**src/rtl/queue_pkg.sv**
```systemverilog
// Shared types and default sizing for the byte queue.
package queue_pkg;
  typedef enum logic {IDLE = 1'b0, ACK = 1'b1} queue_state_t;
  localparam int QUEUE_DEPTH = 8;
  localparam int QUEUE_WIDTH = 8;
endpackage

```
**src/rtl/queue_mem.sv**
```systemverilog
// DEPTH x WIDTH register file: one synchronous write port, one asynchronous read port.
module queue_mem
  import queue_pkg::*;
#(
  parameter int DEPTH = QUEUE_DEPTH,
  parameter int WIDTH = QUEUE_WIDTH,
  parameter int AW    = $clog2(DEPTH)
) (
  input  logic             clk,
  input  logic             we,
  input  logic [AW-1:0]    waddr,
  input  logic [WIDTH-1:0] wdata,
  input  logic [AW-1:0]    raddr,
  output logic [WIDTH-1:0] rdata
);
  logic [WIDTH-1:0] mem_q [DEPTH];

  // Contents are deliberately not reset; occupancy tracking guards every read.
  always_ff @(posedge clk) begin
    if (we) mem_q[waddr] <= wdata;
  end

  assign rdata = mem_q[raddr];
endmodule

```
**src/rtl/byte_queue.sv**
```systemverilog
// Circular byte FIFO fed by a level data_ready/ack handshake, popped on request.
// Build option: QUEUE_UNDERFLOW_ERR_EN enables the sticky underflow flag on error_out.
module byte_queue
  import queue_pkg::*;
#(
  parameter int DEPTH = QUEUE_DEPTH,
  parameter int WIDTH = QUEUE_WIDTH
) (
  input  logic                     clock_10KHZ,
  input  logic                     reset,
  input  logic [WIDTH-1:0]         data_in,
  input  logic                     enqueue_in,
  output logic                     ack_out,
  input  logic                     dequeue_in,
  output logic [WIDTH-1:0]         data_out,
  output logic [$clog2(DEPTH):0]   len_out,
  output logic                     full_out,
  output logic                     empty_out,
  output logic                     error_out
);
  localparam int AW = $clog2(DEPTH);
  localparam int LW = AW + 1;

  queue_state_t     state_q, state_d;
  logic [AW-1:0]    head_q, head_d, tail_q, tail_d;
  logic [LW-1:0]    len_q, len_d;
  logic             full_q, full_d, empty_q, empty_d;
  logic             ack_q, ack_d;
  logic [WIDTH-1:0] dout_q, dout_d;
  logic [WIDTH-1:0] rdata;
  logic             wr, rd;

  queue_mem #(.DEPTH(DEPTH), .WIDTH(WIDTH), .AW(AW)) u_mem (
    .clk   (clock_10KHZ),
    .we    (wr),
    .waddr (tail_q),
    .wdata (data_in),
    .raddr (head_q),
    .rdata (rdata)
  );

  // Write admission uses the registered full flag, so a same-edge pop never frees room early.
  assign wr = (state_q == IDLE) && enqueue_in && !full_q;
  assign rd = dequeue_in && !empty_q;

  always_comb begin
    state_d = state_q;
    ack_d   = ack_q;
    head_d  = head_q;
    tail_d  = tail_q;
    len_d   = len_q;
    dout_d  = dout_q;
    case (state_q)
      IDLE: if (wr) begin
        state_d = ACK;
        ack_d   = 1'b1;
      end
      ACK: if (!enqueue_in) begin
        state_d = IDLE;
        ack_d   = 1'b0;
      end
      default: begin
        state_d = IDLE;
        ack_d   = 1'b0;
      end
    endcase
    if (wr) tail_d = tail_q + AW'(1);
    if (rd) begin
      head_d = head_q + AW'(1);
      dout_d = rdata;
    end
    case ({wr, rd})
      2'b10:   len_d = len_q + LW'(1);
      2'b01:   len_d = len_q - LW'(1);
      default: len_d = len_q;
    endcase
    full_d  = (len_d == LW'(DEPTH));
    empty_d = (len_d == '0);
  end

  always_ff @(posedge clock_10KHZ) begin
    if (reset) begin
      state_q <= IDLE;
      ack_q   <= 1'b0;
      head_q  <= '0;
      tail_q  <= '0;
      len_q   <= '0;
      full_q  <= 1'b0;
      empty_q <= 1'b1;
      dout_q  <= '0;
    end else begin
      state_q <= state_d;
      ack_q   <= ack_d;
      head_q  <= head_d;
      tail_q  <= tail_d;
      len_q   <= len_d;
      full_q  <= full_d;
      empty_q <= empty_d;
      dout_q  <= dout_d;
    end
  end

`ifdef QUEUE_UNDERFLOW_ERR_EN
  logic err_q, err_d;

  always_comb begin
    err_d = err_q | (dequeue_in & empty_q);
  end

  always_ff @(posedge clock_10KHZ) begin
    if (reset) err_q <= 1'b0;
    else       err_q <= err_d;
  end

  assign error_out = err_q;
`else
  assign error_out = 1'b0;
`endif

  assign ack_out   = ack_q;
  assign data_out  = dout_q;
  assign len_out   = len_q;
  assign full_out  = full_q;
  assign empty_out = empty_q;
endmodule

```
**config.mk**
```make
export PLATFORM = asap7
export DESIGN_NAME = byte_queue
export DESIGN_NICKNAME = d
export VERILOG_FILES = /design/src/rtl/queue_pkg.sv /design/src/rtl/queue_mem.sv /design/src/rtl/byte_queue.sv
export SDC_FILE = /design/constraint.sdc
export NUM_CORES = 1
export LEC_CHECK = 0
export BUFFER_PORTS_ARGS = -buffer_cell BUFx4_ASAP7_75t_R
export CAP_MARGIN = 5
export CORE_ASPECT_RATIO = 1.1
export CORE_MARGIN = 2
export CORE_UTILIZATION = 25
export CORNER = WC
export CTS_CLUSTER_DIAMETER = 15
export CTS_CLUSTER_SIZE = 20
export DETAILED_ROUTE_END_ITERATION = 16
export PLACE_DENSITY_LB_ADDON = 0.3
export REMOVE_ABC_BUFFERS = 1
export SLEW_MARGIN = 25
export SYNTH_ARGS = -nofsm -noshare
export SYNTH_HDL_FRONTEND = slang
export SYNTH_SLANG_ARGS = --single-unit
```
**constraint.sdc**
```tcl
# times in ps, capacitances in fF
create_clock -name clock_10KHZ -period 1340 [get_ports clock_10KHZ]
set_clock_uncertainty 15 [all_clocks]
set_input_delay 67 -clock clock_10KHZ [delete_from_list [all_inputs] [get_ports clock_10KHZ]]
set_output_delay 67 -clock clock_10KHZ [all_outputs]
set_load 5 [all_outputs]
```
**asap7_excerpts/config.mk**
```make
# Some lines of asap7/config.mk
# The design's config.mk overrides what is set with ?=.
export DONT_USE_CELLS          = *x1p*_ASAP7* *xp*_ASAP7*
export DONT_USE_CELLS          += SDF* ICG*
export MIN_ROUTING_LAYER       ?= M2
export MIN_CLK_ROUTING_LAYER   ?= M4
export MAX_ROUTING_LAYER       ?= M7
```
**asap7_excerpts/tech.lef**
```lef
# Some lines of asap7/lef/asap7_tech_1x_201209.lef
LAYER M1
  TYPE ROUTING ;
  DIRECTION VERTICAL ;
  PITCH 0.036 ;
  WIDTH 0.018 ;
END M1
LAYER M2
  TYPE ROUTING ;
  DIRECTION HORIZONTAL ;
  WIDTH 0.018 ;
  PITCH 0.045 0.036 ;
END M2
LAYER M3
  TYPE ROUTING ;
  DIRECTION VERTICAL ;
  PITCH 0.036 ;
  WIDTH 0.018 ;
END M3
LAYER M4
  TYPE ROUTING ;
  DIRECTION HORIZONTAL ;
  PITCH 0.048 ;
  WIDTH 0.024 ;
END M4
LAYER M5
  TYPE ROUTING ;
  DIRECTION VERTICAL ;
  PITCH 0.048 ;
  WIDTH 0.024 ;
END M5
LAYER M6
  TYPE ROUTING ;
  DIRECTION HORIZONTAL ;
  PITCH 0.064 ;
  WIDTH 0.032 ;
END M6
LAYER M7
  TYPE ROUTING ;
  DIRECTION VERTICAL ;
  PITCH 0.064 ;
  WIDTH 0.032 ;
  TYPE ROUTING ;
  DIRECTION VERTICAL ;
END M7
# Some lines of asap7/lef/asap7sc7p5t_28_R_1x_220121a.lef
SITE asap7sc7p5t
  CLASS CORE ;
  SIZE 0.054 BY 0.270 ;
END asap7sc7p5t
```
**asap7_excerpts/setRC.tcl**
```tcl
# Some lines of asap7/setRC.tcl
# Resistance in kohm and capacitance in fF, per um of wire. Final timing uses extracted values instead.
set_layer_rc -layer M2 -resistance 4.62311E-02 -capacitance 1.84542E-01
set_layer_rc -layer M3 -resistance 3.63251E-02 -capacitance 1.53955E-01
set_layer_rc -layer M4 -resistance 2.03083E-02 -capacitance 1.89434E-01
set_layer_rc -layer M5 -resistance 1.93005E-02 -capacitance 1.71593E-01
set_layer_rc -layer M6 -resistance 1.18619E-02 -capacitance 1.76146E-01
set_layer_rc -layer M7 -resistance 1.25311E-02 -capacitance 1.47030E-01
set_wire_rc -signal -resistance 3.23151E-02 -capacitance 1.73323E-01
set_wire_rc -clock -resistance 5.13971E-02 -capacitance 1.44549E-01
```
**asap7_excerpts/cells.lib**
```liberty
/* Parts of the Liberty data used for synthesis and timing (excerpt, values as in the source).
   Cells: for some kinds of gate, the type with the most instances after synthesis (run 1). It also
   covers part of the worst setup path after synthesis (run 1). Some of that path's arcs have their
   delay table, in full. Further tables are examples, with their first few index points only. Units
   and nominal conditions, the same in each file, are given once. Everything else is left out. */
/* asap7/lib/NLDM/asap7sc7p5t_AO_RVT_SS_nldm_211120.lib.gz */
library (asap7sc7p5t_AO_RVT_SS_nldm_211120) {
  delay_model : table_lookup;
  capacitive_load_unit (1,ff);
  leakage_power_unit : "1pW";
  time_unit : "1ps";
  voltage_unit : "1V";
  nom_temperature : 100;
  nom_voltage : 0.63;
  operating_conditions (PVT_0P63V_100C) {
    process : 1;
    temperature : 100;
    voltage : 0.63;
  }
  cell (AO21x1_ASAP7_75t_R) {
    area : 0.08748;
    leakage_power () {
      value : 1595.57;
    }
    pin (Y) {
      direction : output;
      function : "(A1 * A2) + (B)";
    }
    pin (A1) {
      direction : input;
      capacitance : 0.514506;
    }
    pin (A2) {
      direction : input;
      capacitance : 0.528252;
    }
    pin (B) {
      direction : input;
      capacitance : 0.529141;
    }
  }
}
/* asap7/lib/NLDM/asap7sc7p5t_INVBUF_RVT_SS_nldm_220122.lib.gz */
library (asap7sc7p5t_INVBUF_RVT_SS_nldm_211120) {
  cell (INVx1_ASAP7_75t_R) {
    area : 0.04374;
    leakage_power () {
      value : 707.158;
    }
    pin (Y) {
      direction : output;
      function : "!A";
    }
    pin (A) {
      direction : input;
      capacitance : 0.578766;
    }
  }
}
/* asap7/lib/NLDM/asap7sc7p5t_SEQ_RVT_SS_nldm_220123.lib */
library (asap7sc7p5t_SEQ_RVT_SS_nldm_220123) {
  lu_table_template (delay_template_7x7) {
    variable_1 : input_net_transition;
    variable_2 : total_output_net_capacitance;
  }
  power_lut_template (passive_power_template_7x1) {
    variable_1 : input_transition_time;
  }
  cell (DFFHQNx1_ASAP7_75t_R) {
    area : 0.2916;
    leakage_power () {
      value : 3148.24;
    }
    pin (QN) {
      direction : output;
      function : "IQN";
      timing () {
        related_pin : "CLK";
        timing_sense : non_unate;
        timing_type : rising_edge;
        cell_rise (delay_template_7x7) {
          index_1 ("5, 10, 20, 40, 80, 160, 320");
          index_2 ("0.72, 1.44, 2.88, 5.76, 11.52, 23.04, 46.08");
          values ( \
            "68.8935, 76.5347, 89.0468, 110.158, 148.157, 222.098, 369.315", \
            "70.7005, 78.3365, 90.8545, 111.962, 149.964, 223.905, 371.122", \
            "74.3807, 82.0118, 94.5251, 115.641, 153.635, 227.579, 374.803", \
            "81.1795, 88.81, 101.323, 122.435, 160.434, 234.392, 381.591", \
            "91.51, 99.1698, 111.686, 132.8, 170.79, 244.732, 391.961", \
            "106.218, 113.873, 126.389, 147.51, 185.513, 259.439, 406.666", \
            "126.752, 134.408, 146.944, 168.06, 206.058, 280.033, 427.459" \
          );
        }
      }
    }
    pin (CLK) {
      direction : input;
      capacitance : 0.446638;
      internal_power () {
        when : "(!D * !QN)";
        fall_power (passive_power_template_7x1) {
          index_1 ("5, 10");
          values ( \
            "0.451302, 0.449199" \
          );
        }
      }
    }
    pin (D) {
      direction : input;
      capacitance : 0.524726;
    }
    ff (IQN,IQNN) {
      clocked_on : "CLK";
      next_state : "!D";
    }
  }
}
/* asap7/lib/NLDM/asap7sc7p5t_SIMPLE_RVT_SS_nldm_211120.lib.gz */
library (asap7sc7p5t_SIMPLE_RVT_SS_nldm_211120) {
  lu_table_template (delay_template_7x7_x1) {
    variable_1 : input_net_transition;
    variable_2 : total_output_net_capacitance;
  }
  power_lut_template (power_template_7x7_x1) {
    variable_1 : input_transition_time;
    variable_2 : total_output_net_capacitance;
  }
  cell (AND3x1_ASAP7_75t_R) {
    area : 0.08748;
    pin (Y) {
      direction : output;
      function : "(A * B * C)";
      timing () {
        related_pin : "A";
        timing_sense : positive_unate;
        timing_type : combinational;
        cell_fall (delay_template_7x7_x1) {
          index_1 ("5, 10, 20, 40, 80, 160, 320");
          index_2 ("0.72, 1.44, 2.88, 5.76, 11.52, 23.04, 46.08");
          values ( \
            "20.3433, 24.3182, 31.5829, 45.6314, 73.5266, 129.198, 240.483", \
            "22.1466, 26.0418, 33.3103, 47.3759, 75.2738, 130.938, 242.223", \
            "25.5733, 29.5653, 36.8528, 50.918, 78.8124, 134.488, 245.773", \
            "31.5268, 35.6471, 42.928, 56.9762, 84.9954, 140.314, 251.56", \
            "39.0155, 43.3676, 50.9563, 65.2074, 92.8051, 148.729, 260.008", \
            "48.3919, 53.1003, 61.0556, 75.4453, 103.541, 159.415, 270.581", \
            "59.8164, 65.1734, 73.7563, 88.4899, 116.659, 172.32, 283.826" \
          );
        }
      }
    }
    pin (A) {
      direction : input;
      capacitance : 0.548668;
    }
    pin (B) {
      direction : input;
      capacitance : 0.511133;
    }
    pin (C) {
      direction : input;
      capacitance : 0.510343;
    }
  }
  cell (NAND2x1_ASAP7_75t_R) {
    area : 0.08748;
    leakage_power () {
      value : 1019.9;
    }
    pin (Y) {
      direction : output;
      function : "(!A) + (!B)";
    }
    pin (A) {
      direction : input;
      capacitance : 0.924899;
    }
    pin (B) {
      direction : input;
      capacitance : 0.924444;
    }
  }
  cell (NOR2x1_ASAP7_75t_R) {
    area : 0.08748;
    leakage_power () {
      value : 1352.53;
    }
    pin (Y) {
      direction : output;
      function : "(!A * !B)";
      internal_power () {
        related_pin : "B";
        rise_power (power_template_7x7_x1) {
          index_1 ("5, 10, 20");
          index_2 ("0.72, 1.44");
          values ( \
            "0.179063, 0.181669", \
            "0.174262, 0.177388", \
            "0.170389, 0.172932" \
          );
        }
      }
    }
    pin (A) {
      direction : input;
      capacitance : 0.940205;
    }
    pin (B) {
      direction : input;
      capacitance : 0.955654;
    }
  }
  cell (NOR2x2_ASAP7_75t_R) {
    area : 0.1458;
    pin (Y) {
      direction : output;
      function : "(!A * !B)";
      timing () {
        related_pin : "B";
        timing_sense : negative_unate;
        timing_type : combinational;
        cell_fall (delay_template_7x7_x1) {
          index_1 ("5, 10, 20, 40, 80, 160, 320");
          index_2 ("1.44, 2.88, 5.76, 11.52, 23.04, 46.08, 92.16");
          values ( \
            "10.3059, 13.9895, 21.1008, 35.1225, 63.0514, 118.84, 230.519", \
            "12.0117, 15.7406, 22.9417, 36.9486, 64.8714, 120.69, 232.24", \
            "15.6109, 19.4243, 26.5561, 40.7421, 68.6444, 124.404, 235.833", \
            "20.764, 25.9905, 34.0992, 48.1849, 76.2921, 132.044, 243.336", \
            "28.0662, 35.3628, 46.5631, 63.4651, 91.5749, 147.092, 258.34", \
            "38.5984, 48.7032, 64.3616, 87.7314, 122.444, 178.716, 288.761", \
            "54.1154, 67.5355, 89.3344, 121.215, 169.709, 239.811, 352.845" \
          );
        }
      }
    }
    pin (A) {
      direction : input;
      capacitance : 1.81013;
    }
    pin (B) {
      direction : input;
      capacitance : 1.92722;
    }
  }
}
```
## Yosys cells after proc, flatten, opt, wreduce, memory -nomap -nowiden

Memory sizes are Yosys's and may differ from the RTL's. A register that Yosys moved wholly into a read port is not among the register bits.
Cells that the tools add are included.

- $add $sub $neg: 4
- Equal/unequal tests: 5
- Multiplexer cells: 8
- Bitwise operators: 1
- Reductions and logical operators: 7

Operators with widths:

| kind | number |
|---|---|
| $pmux W4 S2 | 1 |
| $add A3 B1 Y3 const B | 2 |
| $mux W1 | 5 |
| $add A4 B1 Y4 const B | 1 |
| $eq A4 B4 Y1 const B | 1 |
| $logic_not A4 Y1 | 1 |
| $ne A2 B2 Y1 const B | 2 |
| $pmux W1 S2 | 2 |
| $sub A4 B1 Y4 const B | 1 |
| $logic_and A1 B1 Y1 | 3 |
| $eq A2 B1 Y1 const B | 1 |
| $eq A2 B2 Y1 const B | 1 |
| $logic_not A1 Y1 | 2 |
| $reduce_and A2 Y1 | 1 |
| $not A1 Y1 | 1 |

- Flip-flop bits (word level): 14
- RAM bits: 64
- Bits of input ports: 12
- Output and inout bits: 16
- Word-level logic and storage cells: 33
- Memories kept: 1

Memories:

| name | depth | bits a word | read ports | clocked after Yosys merged registers in | wr ports | line | text |
|---|---|---|---|---|---|---|---|
| u_mem.mem_q | 8 | 8 | 1 | 1 | 1 | queue_mem.sv:16 | `logic [WIDTH-1:0] mem_q [DEPTH];` |

## Depth between registers and ports, before layout

Gate-level depths: netlist (run 1).

- Depth in word-level cells: 6
- Depth in mapped cells: 9
- Depth with buffers taken out: 8

## By module

Synthesis (run 1) repeated with hierarchy kept, for this count alone.

- Cell total of the unflattened synthesis: 461
- Area total of the unflattened synthesis: 59.691 sq um

Modules (own cells, without submodules):

| module | instances | cells each | area an instance (sq um) | seq. area each (sq um) |
|---|---|---|---|---|
| queue_mem | 1 | 337 | 43.988 | 18.662 |
| byte_queue | 1 | 124 | 15.703 | 6.415 |

## Least setup slack after synthesis (run 1)

Ideal clock, no wire load.

- Path kind: register -> register
- From: reg full_q (netlist: full_out)
- To: reg full_q (netlist: full_out)
- Library setup time: 29.1 ps
- Arrival time: 401.4 ps
- Required time: 1295.9 ps
- Slack: 894.5 ps
- Cell stages (with the launch flop): 10
- Path buffers: 1
- Period minus slack after synthesis: 445.5 ps
- Cell sequence: DFFHQNx1 > AND3x4 > BUFx6f > NOR2x2 > FAx1 > INVx1 > AND3x1 > AO21x1 > XNOR2x2 > AND3x2

- Cells in the longest elaborated chain, start to end: 5
- Elaborated cells between the ends (all ways): 6
- Classes of those cells: eq/ne: 3; mux: 1; reduce/logical: 2

RTL lines:

| element | line | text |
|---|---|---|
| start, declared | byte_queue.sv:27 | `logic full_q, full_d, empty_q, empty_d;` |
| start signal, assigned | byte_queue.sv:97 | `full_q <= full_d;` |
| $logic_not A1 Y1 (*) | byte_queue.sv:43 | `assign wr = (state_q == IDLE) && enqueue_in && !full_q;` |
| $logic_and A1 B1 Y1 (*) | byte_queue.sv:43 |  |
| $eq A2 B1 Y1 or $eq A2 B2 Y1 (tied branches) | byte_queue.sv:72 | `case ({wr, rd})` |
| $pmux W4 S2 (*) | byte_queue.sv:72 |  |
| $eq A4 B4 Y1 (*) | byte_queue.sv:77 | `full_d = (len_d == LW'(DEPTH));` |

Mark *: on every way between the ends. The rest lies on a longest branch, timed or not.
A chain may end at the register's enable or synchronous reset.

## Cells and area after synthesis (run 1), for the excerpt's cell types

Instances and area:

| cell | number | area (sq um) |
|---|---|---|
| DFFHQNx1 | 86 | 25.078 |
| NOR2x1 | 77 | 6.736 |
| AO21x1 | 60 | 5.249 |
| INVx1 | 55 | 2.406 |
| NAND2x1 | 36 | 3.149 |
| AND3x1 | 3 | 0.262 |
| NOR2x2 | 1 | 0.146 |
| other types (25) | 124 | 14.886 |
| all cells | 442 | 57.912 |

## Cell delays on the worst setup path before layout (run 1)

Ideal clock, no wire load.

- Path kind: register -> register
- Launch clock arrival: 0.0 ps

Arcs:

| cell | timing arc | edge in and out | input transition (ps) | fanout | output load (fF) | arc delay (ps) |
|---|---|---|---|---|---|---|
| DFFHQNx1 | CLK->QN | rise->rise | 0.0 | 4 | 2.46 | 83.6 |
| AND3x4 | B->Y | rise->rise | 53.1 | 5 | 3.06 | 51.7 |
| BUFx6f | A->Y | rise->rise | 23.5 | 10 | 8.21 | 33.8 |
| NOR2x2 | B->Y | rise->fall | 25.7 | 2 | 1.92 | 18.5 |
| FAx1 | CI->CON | fall->rise | 34.7 | 2 | 1.09 | 41.4 |
| INVx1 | A->Y | rise->fall | 76.0 | 1 | 0.55 | 21.7 |
| AND3x1 | A->Y | fall->fall | 23.2 | 1 | 0.53 | 25.5 |
| AO21x1 | B->Y | fall->fall | 12.1 | 1 | 0.77 | 33.4 |
| XNOR2x2 | B->Y | fall->rise | 17.0 | 3 | 2.52 | 49.8 |
| AND3x2 | A->Y | rise->rise | 28.6 | 1 | 0.52 | 41.9 |

- Arrival time: 401.4 ps
- Required time: 1295.9 ps
- Slack: 894.5 ps

==> results of run 1 <==
==> cells in the mapped netlist (2+ instances only) <==
| master | instances |
|---|---|
| DFFHQNx1 | 86 |
| INVx1 | 55 |
| BUFx12f | 4 |
| AND2x2 | 7 |
| OAI21x1 | 2 |
| NOR2x1 | 77 |
| XOR2x2 | 2 |
| BUFx3 | 8 |
| AND3x4 | 2 |
| OR4x1 | 8 |
| NAND2x1 | 36 |
| AND4x1 | 6 |
| AND3x1 | 3 |
| AO21x1 | 60 |
| BUFx6f | 8 |
| XNOR2x2 | 4 |
| OA211x2 | 34 |
| OR3x1 | 4 |
| AND2x4 | 2 |
| BUFx2 | 8 |
| AO21x2 | 6 |
| AO22x1 | 9 |
| AOI21x1 | 2 |
==> layer usage <==
| metal | global-route usage [%] | share of wire [%] |
|---|---|---|
| M5 | 1.469 | 2.7 |
| M7 | 0 | 0 |
| M3 | 6.722 | 46 |
| M2 | 8.500 | 45 |
| M6 | 0 | 0 |
| M4 | 1.230 | 6.2 |
==> through the flow <==
stage,utilization (%),std cells
2_1_floorplan,-,414
5_1_grt,28.50,591
6_report,28.50,591
3_3_place_gp,26.82,557
4_1_cts,28.37,587
3_5_place_dp,27.54,571
==> cells by family (layout without fill, tap and decap cells) <==
family | count (synthesis) | after routing
and+or+nand+nor | 148 | 148
AOI/OAI and AO/OA | 117 | 117
DFF | 86 | 86
buffers and inverters | 83 | 116
xor gates and xnor gates | 6 | 6
adders and majority gates | 1 | 1
other | 1 | 1
==> power by group <==
part / leakage [nW] / switching, mW / total, mW / internal, mW
sequential: 268 / 0.0141 / 0.103 / 0.0884
combinational: 476 / 0.0283 / 0.0653 / 0.0365
clock: 31.9 / 0.0197 / 0.0385 / 0.0188
total: 775 / 0.0621 / 0.207 / 0.144
==> sequential cells by signal, summed over array words and instances (netlist names) <==
signal	cells
tail_q	3
len_out	4
full_out	1
u_mem.mem_q	64
empty_out	1
ack_out	1
state_q	1
data_out	8
head_q	3
==> worst reg2reg max path, delay by kind of cell (launching register included) <==
family	cells	stage delay, ps
compound gates	2	96
buf+inv	3	191
flops	1	158
simple gates	2	77
==> layout make-up <==
type,instances,area (µm²),share of cell area [%]
tie cells,1,0.04374,0.06798
flip-flops and latches,86,25.11,39.02
repair buffers,45,4.651,7.229
multi-input cells,272,26.89,41.79
clock buffers,15,1.793,2.787
well taps,116,3.383,5.257
inverters,55,2.406,3.739
clock inverters,1,0.07290,0.1133
==> worst max path at each step <==
| stage | from | endpoint | slack (ps) | cells after the start |
|---|---|---|---|---|
| floorplan | head_q[0] | data_out[7] | 722 | 4 |
| global placement | empty_out | full_out | 806 | 8 |
| detailed placement | empty_out | full_out | 799 | 8 |
| CTS | empty_out | full_out | 801 | 8 |
| global route | empty_out | full_out | 776 | 8 |
| finish | head_q[0] | data_out[7] | 799 | 7 |
==> repair_timing <==
| item | CTS | global route |
|---|---|---|
| endpoints found under the hold margin | 0 | 11 |
| hold buffers | 0 | 4 |
| setup buffers | 0 | 0 |
| resized for setup | 0 | 0 |
==> layout by cell type (no fill, tap or decap), drive strengths merged <==
cell and n:
DFFHQN 86, OA211 34, OR3 4, OAI22 1, XOR2 2, NAND3 1, AND2 9, AND3 6
AO21 66, OA21 1, OR4 8, AND4 6, BUF 60, NAND2 36, XNOR2 4, INV 56
AO32 1, TIELO 1, OAI21 2, FA 1, AO31 1, AOI21 2, NOR2 78, AO22 9
==> flow_metrics.env, run 1 <==
export IMPL_max_cap_viol_count=0
export IMPL_finalWorstSetupSlack_ps=798.9
export IMPL_floorplan_die_width_um=18.51
export IMPL_placement_rows=58
export IMPL_die_height_um=19.96
export IMPL_clk_pin_slew_ps=39
export IMPL_syn_mean_instance_area_um2=0.1310
export IMPL_cp_cell_sequence="BUFx2 > BUFx6f > BUFx6f > NAND2x1 > OA211x2 > OR4x1 > AO22x1"
export IMPL_fmax_mhz=1848
export IMPL_dr_wl_m4_um=69
export IMPL_start_kind="flip-flop"
export IMPL_number_of_drc_violations_after_detailed_routing_iteration_0=100
export IMPL_clk_path_buf_depth=2
export IMPL_worst_ir_drop_vdd_mv=0.8120
export IMPL_fill_cells=1012
export IMPL_preCtsSetupSlack_ps=799.2
export IMPL_hold_viol_final=0
export IMPL_crit_reg2reg_launch="head_q[0]"
export IMPL_critical_path_class="reg2reg"
export IMPL_clk_latency_ps=94
export IMPL_route_vias_total=3557
export IMPL_synth_async_sr_flop_share_pct=0
export IMPL_cts_htree_levels=3
export IMPL_cp_num_buf_inv=3
export IMPL_whs_endpoint="u_mem.mem_q[3][5]"
export IMPL_timing_rr_end="data_out[7]"
export IMPL_grt_ovfl_total=0
export IMPL_post_synth_top_area_fraction_pct=43.30
export IMPL_synth_area_leaders="DFFHQNx1 (43%), NOR2x1 (12%), AO21x1 (9.1%), OA211x2 (6.8%), NAND2x1 (5.4%)"
export IMPL_leakage_nw=775.2
export IMPL_critical_path_top_delay_family="buffers and inverters"
export IMPL_antenna_violating_nets_post_route=0
export IMPL_hold_slack_ps=7.414
export IMPL_r2r_cells=7
export IMPL_synth_adder_area_share_pct=0.3525
export IMPL_remaining_drc_errors=0
export IMPL_yosys_most_used_dff="DFFHQNx1"
export IMPL_synth_compound_area_share_pct=20.85
export IMPL_design_die_area_um2=369.5
export IMPL_layout_cell_area_non_filler_um2=64.34
export IMPL_final_nets=483
export IMPL_critPathMostFrequentCell="BUFx6f"
export IMPL_layout_area_overhead_vs_synth_pct=11.10
export IMPL_outcome="completed"
export IMPL_syn_inst=442
export IMPL_report_final_slew_viol_count=0
export IMPL_timing_worst_slew_pin_value_ps=214.4
export IMPL_critical_path_required_ps=1415
export IMPL_cts_inserted_buffers=9
export IMPL_drt_wirelength_per_cell_um=1.883
export IMPL_drt_pass1_iterations=2
export IMPL_cts_num_sinks=86
export IMPL_place_area_um2=62.18
export IMPL_clock_root_buffer="BUFx4"
export IMPL_m3WireLength_um=509
export IMPL_rsz0062_at_grt="no"
export IMPL_crit_path_top_delay_cell="DFFHQNx3"
export IMPL_syn_cell_area_um2=57.91
export IMPL_timing_reg2reg_setup_slack_ps=799
export IMPL_num_antenna_cells=0
export IMPL_worst_endpoint_arrival_ps=616
export IMPL_place_hpwl_um=795.2
export IMPL_fraction_of_the_yosys_area_taken_by_sequential_cells_pct=43.30
export IMPL_totalWireLength_um=1113
export IMPL_maxSlewHeadroom_pct=33.00
export IMPL_yosys_area_share_xor_xnor_pct=1.662
export IMPL_tritoncts="done"
export IMPL_fin_total_pwr_mw=0.2066
export IMPL_grt_util_all_layers_pct=3.656
export IMPL_yosysTopAreaCell="DFFHQNx1"
export IMPL_routabilityCongestion=0.5190
export IMPL_setup_viol=0
export IMPL_yosys_area_share_simple_pct=23.56
export IMPL_timing_hold_worst_start="data_in[5]"
export IMPL_critical_path_endpoint_type="flip-flop"
export IMPL_cp_max_fo=27
export IMPL_synthDistinctLibCells=32
export IMPL_main_combinational_cell_family_by_area_after_synthesis="simple AND/OR/NAND/NOR gates"
export IMPL_ys_ff_latch=86
export IMPL_wl_m2_um=504
export IMPL_yosys_warnings=1
export IMPL_timing_final_crit_period_ps=541.1
export IMPL_global_route_wire_length_before_repair_um=1699
export IMPL_power_per_cell_area_mw_per_mm2=3211
export IMPL_core_region_area_um2=225.8
export IMPL_place_port_buffers=26
export IMPL_start_util_pct=25.65
export IMPL_grt_pass1_vias=3280
export IMPL_vias_per_cell=6.019
export IMPL_hp_class="in2reg"
export IMPL_fin_setup_tns_ps=0
export IMPL_boundaryPins=28
export IMPL_post_route_cells_drive_above_1_share_pct=25.89
export IMPL_largest_net_degree_at_the_start_of_global_routing=28
export IMPL_hold_path_depth=2
export IMPL_critical_path_max_stage_delay_ps=158
export IMPL_min_period_over_period_pct=40.38
Power figures use the tool's default switching activity.
==> inputs of run 2 (changes only) <==
Settings changed: ABC_AREA set to 1.
Clock period 1340 ps to 440 ps, I/O delays scaled along.
==> run 2 against run 1 <==
  * Sequential cell count unchanged
  * Power rose to 2.9 times the previous value
  * Synthesized cell count up 5.7%
  * Global-route usage up 0.34 points
  * Sequential share of layout area down 2.8 points
  * Core utilization up 0.38 points
  * Sequential power rose to 2.8 times the previous value
  * Critical path depth up 4
  * Non-clock buffer count up 30
  * Area after synthesis up 5.2%
  * Hold slack worse by 2.2 ps
==> flow_metrics.env, run 2 <==
export IMPL_yosysTopAreaCell="DFFHQNx1"
export IMPL_layout_cell_area_non_filler_um2=69.23
export IMPL_critical_path_endpoint_type="flip-flop"
export IMPL_cp_num_buf_inv=2
export IMPL_ys_ff_latch=86
export IMPL_crit_path_top_delay_cell="DFFHQNx1"
export IMPL_sequentialPowerShare_pct=47.3
export IMPL_routabilityCongestion=0.5137
export IMPL_place_hpwl_um=806.9
export IMPL_start_util_pct=25.41
export IMPL_layout_cells_most_common="NOR2x1"
export IMPL_largest_net_degree_at_the_start_of_global_routing=20
export IMPL_antenna_violating_nets_post_route=0
export IMPL_power_frac_clock_pct=20.3
export IMPL_route_vias_total=3840
export IMPL_critPathMostFrequentCell="AOI21x1"
export IMPL_boundaryPins=28
export IMPL_die_height_um=20.37
export IMPL_register_area_um2=25.09
export IMPL_core_region_area_um2=239.7
export IMPL_cts_htree_levels=3
export IMPL_clk_latency_ps=95
export IMPL_post_synth_top_area_fraction_pct=41.17
export IMPL_drt_pass1_iterations=3
export IMPL_post_synth_top_count_cell="NOR2x1"
export IMPL_remaining_drc_errors=0
export IMPL_power_per_cell_area_mw_per_mm2=8725
export IMPL_power_combinational_fraction_pct=32.4
export IMPL_place_area_um2=65.65
export IMPL_crit_reg2reg_launch="full_out"
export IMPL_timing_reg2reg_setup_slack_ps=16
export IMPL_grt_util_all_layers_pct=3.993
export IMPL_synth_top_cells_by_count="NOR2x1 (108), DFFHQNx1 (86), AO21x1 (63)"
export IMPL_totalWireLength_um=1232
export IMPL_global_route_wire_length_before_repair_um=1944
export IMPL_grt_ovfl_total=0
export IMPL_wl_m2_um=551
export IMPL_cts_repair_resized=0
export IMPL_maxSlewHeadroom_pct=56.80
export IMPL_yosys_warnings=1
export IMPL_num_antenna_cells=0
export IMPL_hp_class="in2reg"
export IMPL_switching_share_pct=30.57
export IMPL_critical_path_required_ps=503
export IMPL_internal_power_mw=0.4185
export IMPL_most_common_layout_cells="NOR2x1 (108), DFFHQNx1 (85), AO21x1 (63)"
export IMPL_syn_inst=467
export IMPL_m3WireLength_um=583
export IMPL_synth_area_leaders="DFFHQNx1 (41%), NOR2x1 (16%), AO21x1 (9.0%), OA21x2 (5.9%), AOI21x1 (5.6%)"
export IMPL_place_port_buffers=26
export IMPL_cts_num_sinks=86
export IMPL_synth_async_sr_flop_share_pct=0
export IMPL_critical_path_endpoint="empty_out"
export IMPL_multiInputGateArea_um2=30.59
export IMPL_crit_path_start="full_out"
export IMPL_postLayoutCoreUtil_pct=28.88
export IMPL_report_final_slew_viol_count=0
export IMPL_cp_depth=11
export IMPL_critical_path_top_delay_family="simple AND/OR/NAND/NOR gates"
export IMPL_timing_worst_slew_pin_value_ps=138.2
export IMPL_drt_wirelength_per_cell_um=1.907
export IMPL_leakage_nw=840.0
export IMPL_placement_rows=60
export IMPL_outcome="completed"
export IMPL_clk_path_buf_depth=2
export IMPL_dr_wl_m4_um=68
export IMPL_yosys_most_used_dff="DFFHQNx1"
export IMPL_floorplan_die_width_um=18.88
export IMPL_largest_register="u_mem.mem_q"
export IMPL_timing_rr_end="empty_out"
export IMPL_layout_area_overhead_vs_synth_pct=13.64
export IMPL_syn_mean_instance_area_um2=0.1304
export IMPL_vias_per_cell=5.944
export IMPL_cp_cell_sequence="AND2x2 > AOI21x1 > FAx1 > BUFx3 > AOI21x1 > INVx1 > NOR2x1 > OAI21x1 > NAND2x1 > NAND3x1 > AOI21x1"
export IMPL_cts_inserted_buffers=9
export IMPL_final_nets=534
export IMPL_design_die_area_um2=384.7
export IMPL_largest_register_ffs=64
export IMPL_syn_cell_area_um2=60.92
export IMPL_critical_path_max_stage_delay_ps=85
export IMPL_start_kind="flip-flop"
export IMPL_synthDistinctLibCells=28
export IMPL_critical_path_class="reg2reg"
export IMPL_hold_viol_final=0
export IMPL_total_switching_power_mw=0.1847
export IMPL_hold_path_depth=3
export IMPL_grt_pass1_vias=3711
export IMPL_timing_final_crit_period_ps=423.7
export IMPL_fill_cells=1054
export IMPL_post_route_cells_drive_above_1_share_pct=33.08
export IMPL_worst_ir_drop_vdd_mv=1.940
export IMPL_r2r_cells=11
export IMPL_clock_root_buffer="BUFx4"
export IMPL_clk_pin_slew_ps=39
export IMPL_setup_viol=0
export IMPL_worst_endpoint_arrival_ps=487
export IMPL_tritoncts="done"
export IMPL_cp_max_fo=2
export IMPL_rsz0062_at_grt="no"
export IMPL_fraction_of_the_yosys_area_taken_by_sequential_cells_pct=41.17
export IMPL_min_period_over_period_pct=96.30
export IMPL_number_of_drc_violations_after_detailed_routing_iteration_0=58
export IMPL_max_cap_viol_count=0
export IMPL_fmax_mhz=2360
## run 2: cell types whose count changed in the layout (fill, tap and decap cells not counted), sizes merged, moves of 6 or more
cell   delta
AND4      -6
AO21     +18
AO22      -9
AOI21    +27
BUF      +30
INV      -20
NAND2    -27
NOR2     +35
OA21     +34
OA211    -32
OAI21    +11
OR4       -8
## run 2: worst min-delay path by stage
| stage | start | endpoint |
|---|---|---|
| finish | enqueue_in | state_q |
| global route | enqueue_in | state_q |
| floorplan | reset | data_out[0] |
| CTS | enqueue_in | state_q |
| global placement | data_in[5] | u_mem.mem_q[4][5] |
| detailed placement | data_in[5] | u_mem.mem_q[4][5] |
## run 2: worst reg2reg max path: stages, from the launching register on
cell and delay (ps):
DFFHQNx1 85, AND2x2 39, AOI21x1 28, FAx1 38
BUFx3 38, AOI21x1 24, INVx1 19, NOR2x1 19
OAI21x1 18, NAND2x1 32, NAND3x1 31, AOI21x1 22
## run 2: through the flow
step	total power [mW]	hold WS (ps)	worst slack [ps]	std cells	setup TNS, ps
6_report	0.6040	5.248	16.28	646	0
5_1_grt	0.6264	0.1390	0.3412	646	0
4_1_cts	0.6080	1.941	1.302	645	0
3_5_place_dp	0.4870	67.81	3.670	608	0
3_3_place_gp	0.4849	67.90	14.41	608	0
2_1_floorplan	0.4518	-1.678	-192.2	435	-1682
## run 2: layout make-up
type                       instances  area share [%]
sequential                        86           36.25
clock inverter                     1          0.1053
timing repair buffer              75           9.309
tie                                1         0.06318
multi-input combinational        313           44.19
clock buffer                      15           2.717
inverter                          35           2.317
tap                              120           5.055
## run 2: power by group through the flow
stage / Clock, mW / Combinational (mW) / Sequential (mW)
after floorplan: 0 / 0.156 / 0.295
after global placement: 0 / 0.192 / 0.293
after detailed placement: 0 / 0.193 / 0.294
after CTS: 0.125 / 0.197 / 0.286
after global routing: 0.131 / 0.207 / 0.288
final: 0.122 / 0.196 / 0.286
## run 2: logic make-up after synthesis
kind of cell | count (synthesis) | share of synthesized area (%)
adder cells (fa/ha/maj) | 1 | 0.3351
buffers and inverters | 67 | 8.545
other | 1 | 0.07180
AND/OR/NAND/NOR | 148 | 22.74
flip-flops | 86 | 41.17
AO/OA/AOI/OAI | 164 | 27.14
## run 2: repair_timing
| item | 4_1_cts | 5_1_grt |
|---|---|---|
| setup buffers | 0 | 1 |
| hold buffers | 21 | 0 |
| setup endpoints to repair | 0 | 2 |
| endpoints found under the hold margin | 81 | 0 |
## run 2: metal layers
layer  vias up  GRT usage [%]  part of all wire, %
M7           -              0                    0
M6           0              0                    0
M5           0          1.120                  2.3
M4          25          1.308                  5.5
M3         130          7.826                   47
M2        2064          9.162                   45
M1        1621              -                    -
==> inputs of run 3 (changes only) <==
Settings changed: CELL_PAD_IN_SITES_DETAIL_PLACEMENT set to 1, CELL_PAD_IN_SITES_GLOBAL_PLACEMENT set to 2.
==> run 3 against run 2 <==
  * Combinational power barely moved
  * Critical path type unchanged
  * Worst setup slack improved by 3.4 ps
  * Cell area did not move
  * Largest power group unchanged
  * Register-to-register slack improved by 3 ps
==> flow_metrics.env, run 3 (synthesis results as in run 2) <==
export IMPL_outcome="completed"
export IMPL_place_hpwl_um=859.2
export IMPL_timing_final_crit_period_ps=420.3
export IMPL_rsz0062_at_grt="no"
export IMPL_routabilityCongestion=0.5141
export IMPL_global_route_wire_length_before_repair_um=2040
export IMPL_cts_inserted_buffers=9
export IMPL_fmax_mhz=2379
export IMPL_drt_pass1_iterations=3
export IMPL_register_area_um2=25.09
export IMPL_wl_m2_um=616
export IMPL_critical_path_required_ps=502
export IMPL_num_antenna_cells=0
export IMPL_final_nets=535
export IMPL_report_final_slew_viol_count=0
export IMPL_timing_worst_slew_pin_value_ps=132.6
export IMPL_core_region_area_um2=239.7
export IMPL_cts_htree_levels=3
export IMPL_floorplan_die_width_um=18.88
export IMPL_leakage_nw=842.7
export IMPL_largest_net_degree_at_the_start_of_global_routing=30
export IMPL_worst_ir_drop_vdd_mv=1.579
export IMPL_place_port_buffers=26
export IMPL_most_common_layout_cells="NOR2x1 (108), DFFHQNx1 (85), AO21x1 (63)"
export IMPL_cp_max_fo=2
export IMPL_antenna_violating_nets_post_route=0
export IMPL_timing_reg2reg_setup_slack_ps=20
export IMPL_placement_rows=60
export IMPL_totalWireLength_um=1314
export IMPL_route_vias_total=3893
export IMPL_critical_path_endpoint_type="flip-flop"
export IMPL_clk_path_buf_depth=2
export IMPL_remaining_drc_errors=0
export IMPL_setup_viol=0
export IMPL_maxSlewHeadroom_pct=58.57
export IMPL_m3WireLength_um=604
export IMPL_clock_root_buffer="BUFx4"
export IMPL_cts_num_sinks=86
export IMPL_post_route_cells_drive_above_1_share_pct=33.21
export IMPL_layout_area_overhead_vs_synth_pct=13.64
export IMPL_hold_viol_final=0
export IMPL_largest_register="u_mem.mem_q"
export IMPL_grt_ovfl_total=0
export IMPL_critical_path_class="reg2reg"
export IMPL_number_of_drc_violations_after_detailed_routing_iteration_0=46
export IMPL_place_detailed_instances=607
export IMPL_vias_per_cell=6.017
export IMPL_dr_wl_m4_um=61
export IMPL_largest_register_ffs=64
export IMPL_grt_pass1_vias=3750
export IMPL_tritoncts="done"
export IMPL_finalNonFillerCells=647
export IMPL_layout_cells_most_common="NOR2x1"
export IMPL_design_die_area_um2=384.7
export IMPL_start_kind="flip-flop"
export IMPL_hp_class="in2reg"
export IMPL_drt_wirelength_per_cell_um=2.031
export IMPL_boundaryPins=28
export IMPL_fin_setup_tns_ps=0
export IMPL_clk_latency_ps=95
export IMPL_worst_endpoint_arrival_ps=482
export IMPL_clk_pin_slew_ps=39
export IMPL_power_per_cell_area_mw_per_mm2=8628
export IMPL_cts_repair_resized=0
export IMPL_die_height_um=20.37
export IMPL_multiInputGateArea_um2=30.59
export IMPL_start_util_pct=25.41
export IMPL_min_period_over_period_pct=95.52
export IMPL_fill_cells=1259
export IMPL_max_cap_viol_count=0
export IMPL_grt_util_all_layers_pct=4.256
-- run 3: cell count changes in the layout (fill, tap and decap cells not counted), sizes merged --
| cell | before | now |
|---|---|---|
| INV | 36 | 37 |
-- run 3: critical path: stages (launching register included) --
cell      delay (ps)
DFFHQNx1          85
AND2x2            39
AOI21x1           27
FAx1              37
BUFx3             38
AOI21x1           25
INVx1             19
NOR2x1            19
OAI21x1           17
NAND2x1           28
NAND3x1           30
AOI21x1           22
-- run 3: per-stage QoR --
stage / hold WS (ps) / setup WS [ps] / utilization (%) / power, mW / area (µm²)
6_report: 5.201 / 19.72 / 28.88 / 0.5973 / 69.23
2_1_floorplan: -1.678 / -192.2 / - / 0.4518 / 57.31
4_1_cts: 1.860 / 1.759 / 28.75 / 0.6014 / 68.91
3_5_place_dp: 68.13 / 2.615 / 27.41 / 0.4890 / 65.71
5_1_grt: 3.201 / 1.509 / 28.88 / 0.6207 / 69.23
3_3_place_gp: 68.24 / 14.40 / 27.41 / 0.4872 / 65.71
-- run 3: path summary, 6_finish.rpt --
kind | start | end | cells past startpoint
max | full_out | empty_out | 11
min | reset | head_q[0] | 5
max reg2reg | full_out | empty_out | 11
min reg2reg | ack_out | ack_out | 2
-- run 3: routing by layer --
metal  GRT usage, %  part of all wire [%]
M5            1.330                   2.4
M2            10.09                    47
M3            8.066                    46
M4            1.258                   4.6
M7                0                     0
M6                0                     0
-- run 3: what timing repair did --
action / CTS / global route
hold buffers: 20 / 0
hold endpoints to repair: 81 / 0
setup buffers: 0 / 4
endpoints found under the setup margin: 0 / 2
-- run 3: cell type report --
type | instances | area share [%]
clock inverter | 2 | 0.2106
timing repair buffer | 76 | 9.625
multi-input combinational | 313 | 44.19
sequential | 86 | 36.25
clock buffer | 14 | 2.296
tie | 1 | 0.06318
inverter | 35 | 2.317
tap | 120 | 5.055
-- run 3: power breakdown --
group	leakage (nW)	internal (mW)	switching, mW	total, mW
Sequential	266	0.254	0.0307	0.285
Combinational	547	0.103	0.0948	0.198
Clock	29.2	0.0518	0.0615	0.113
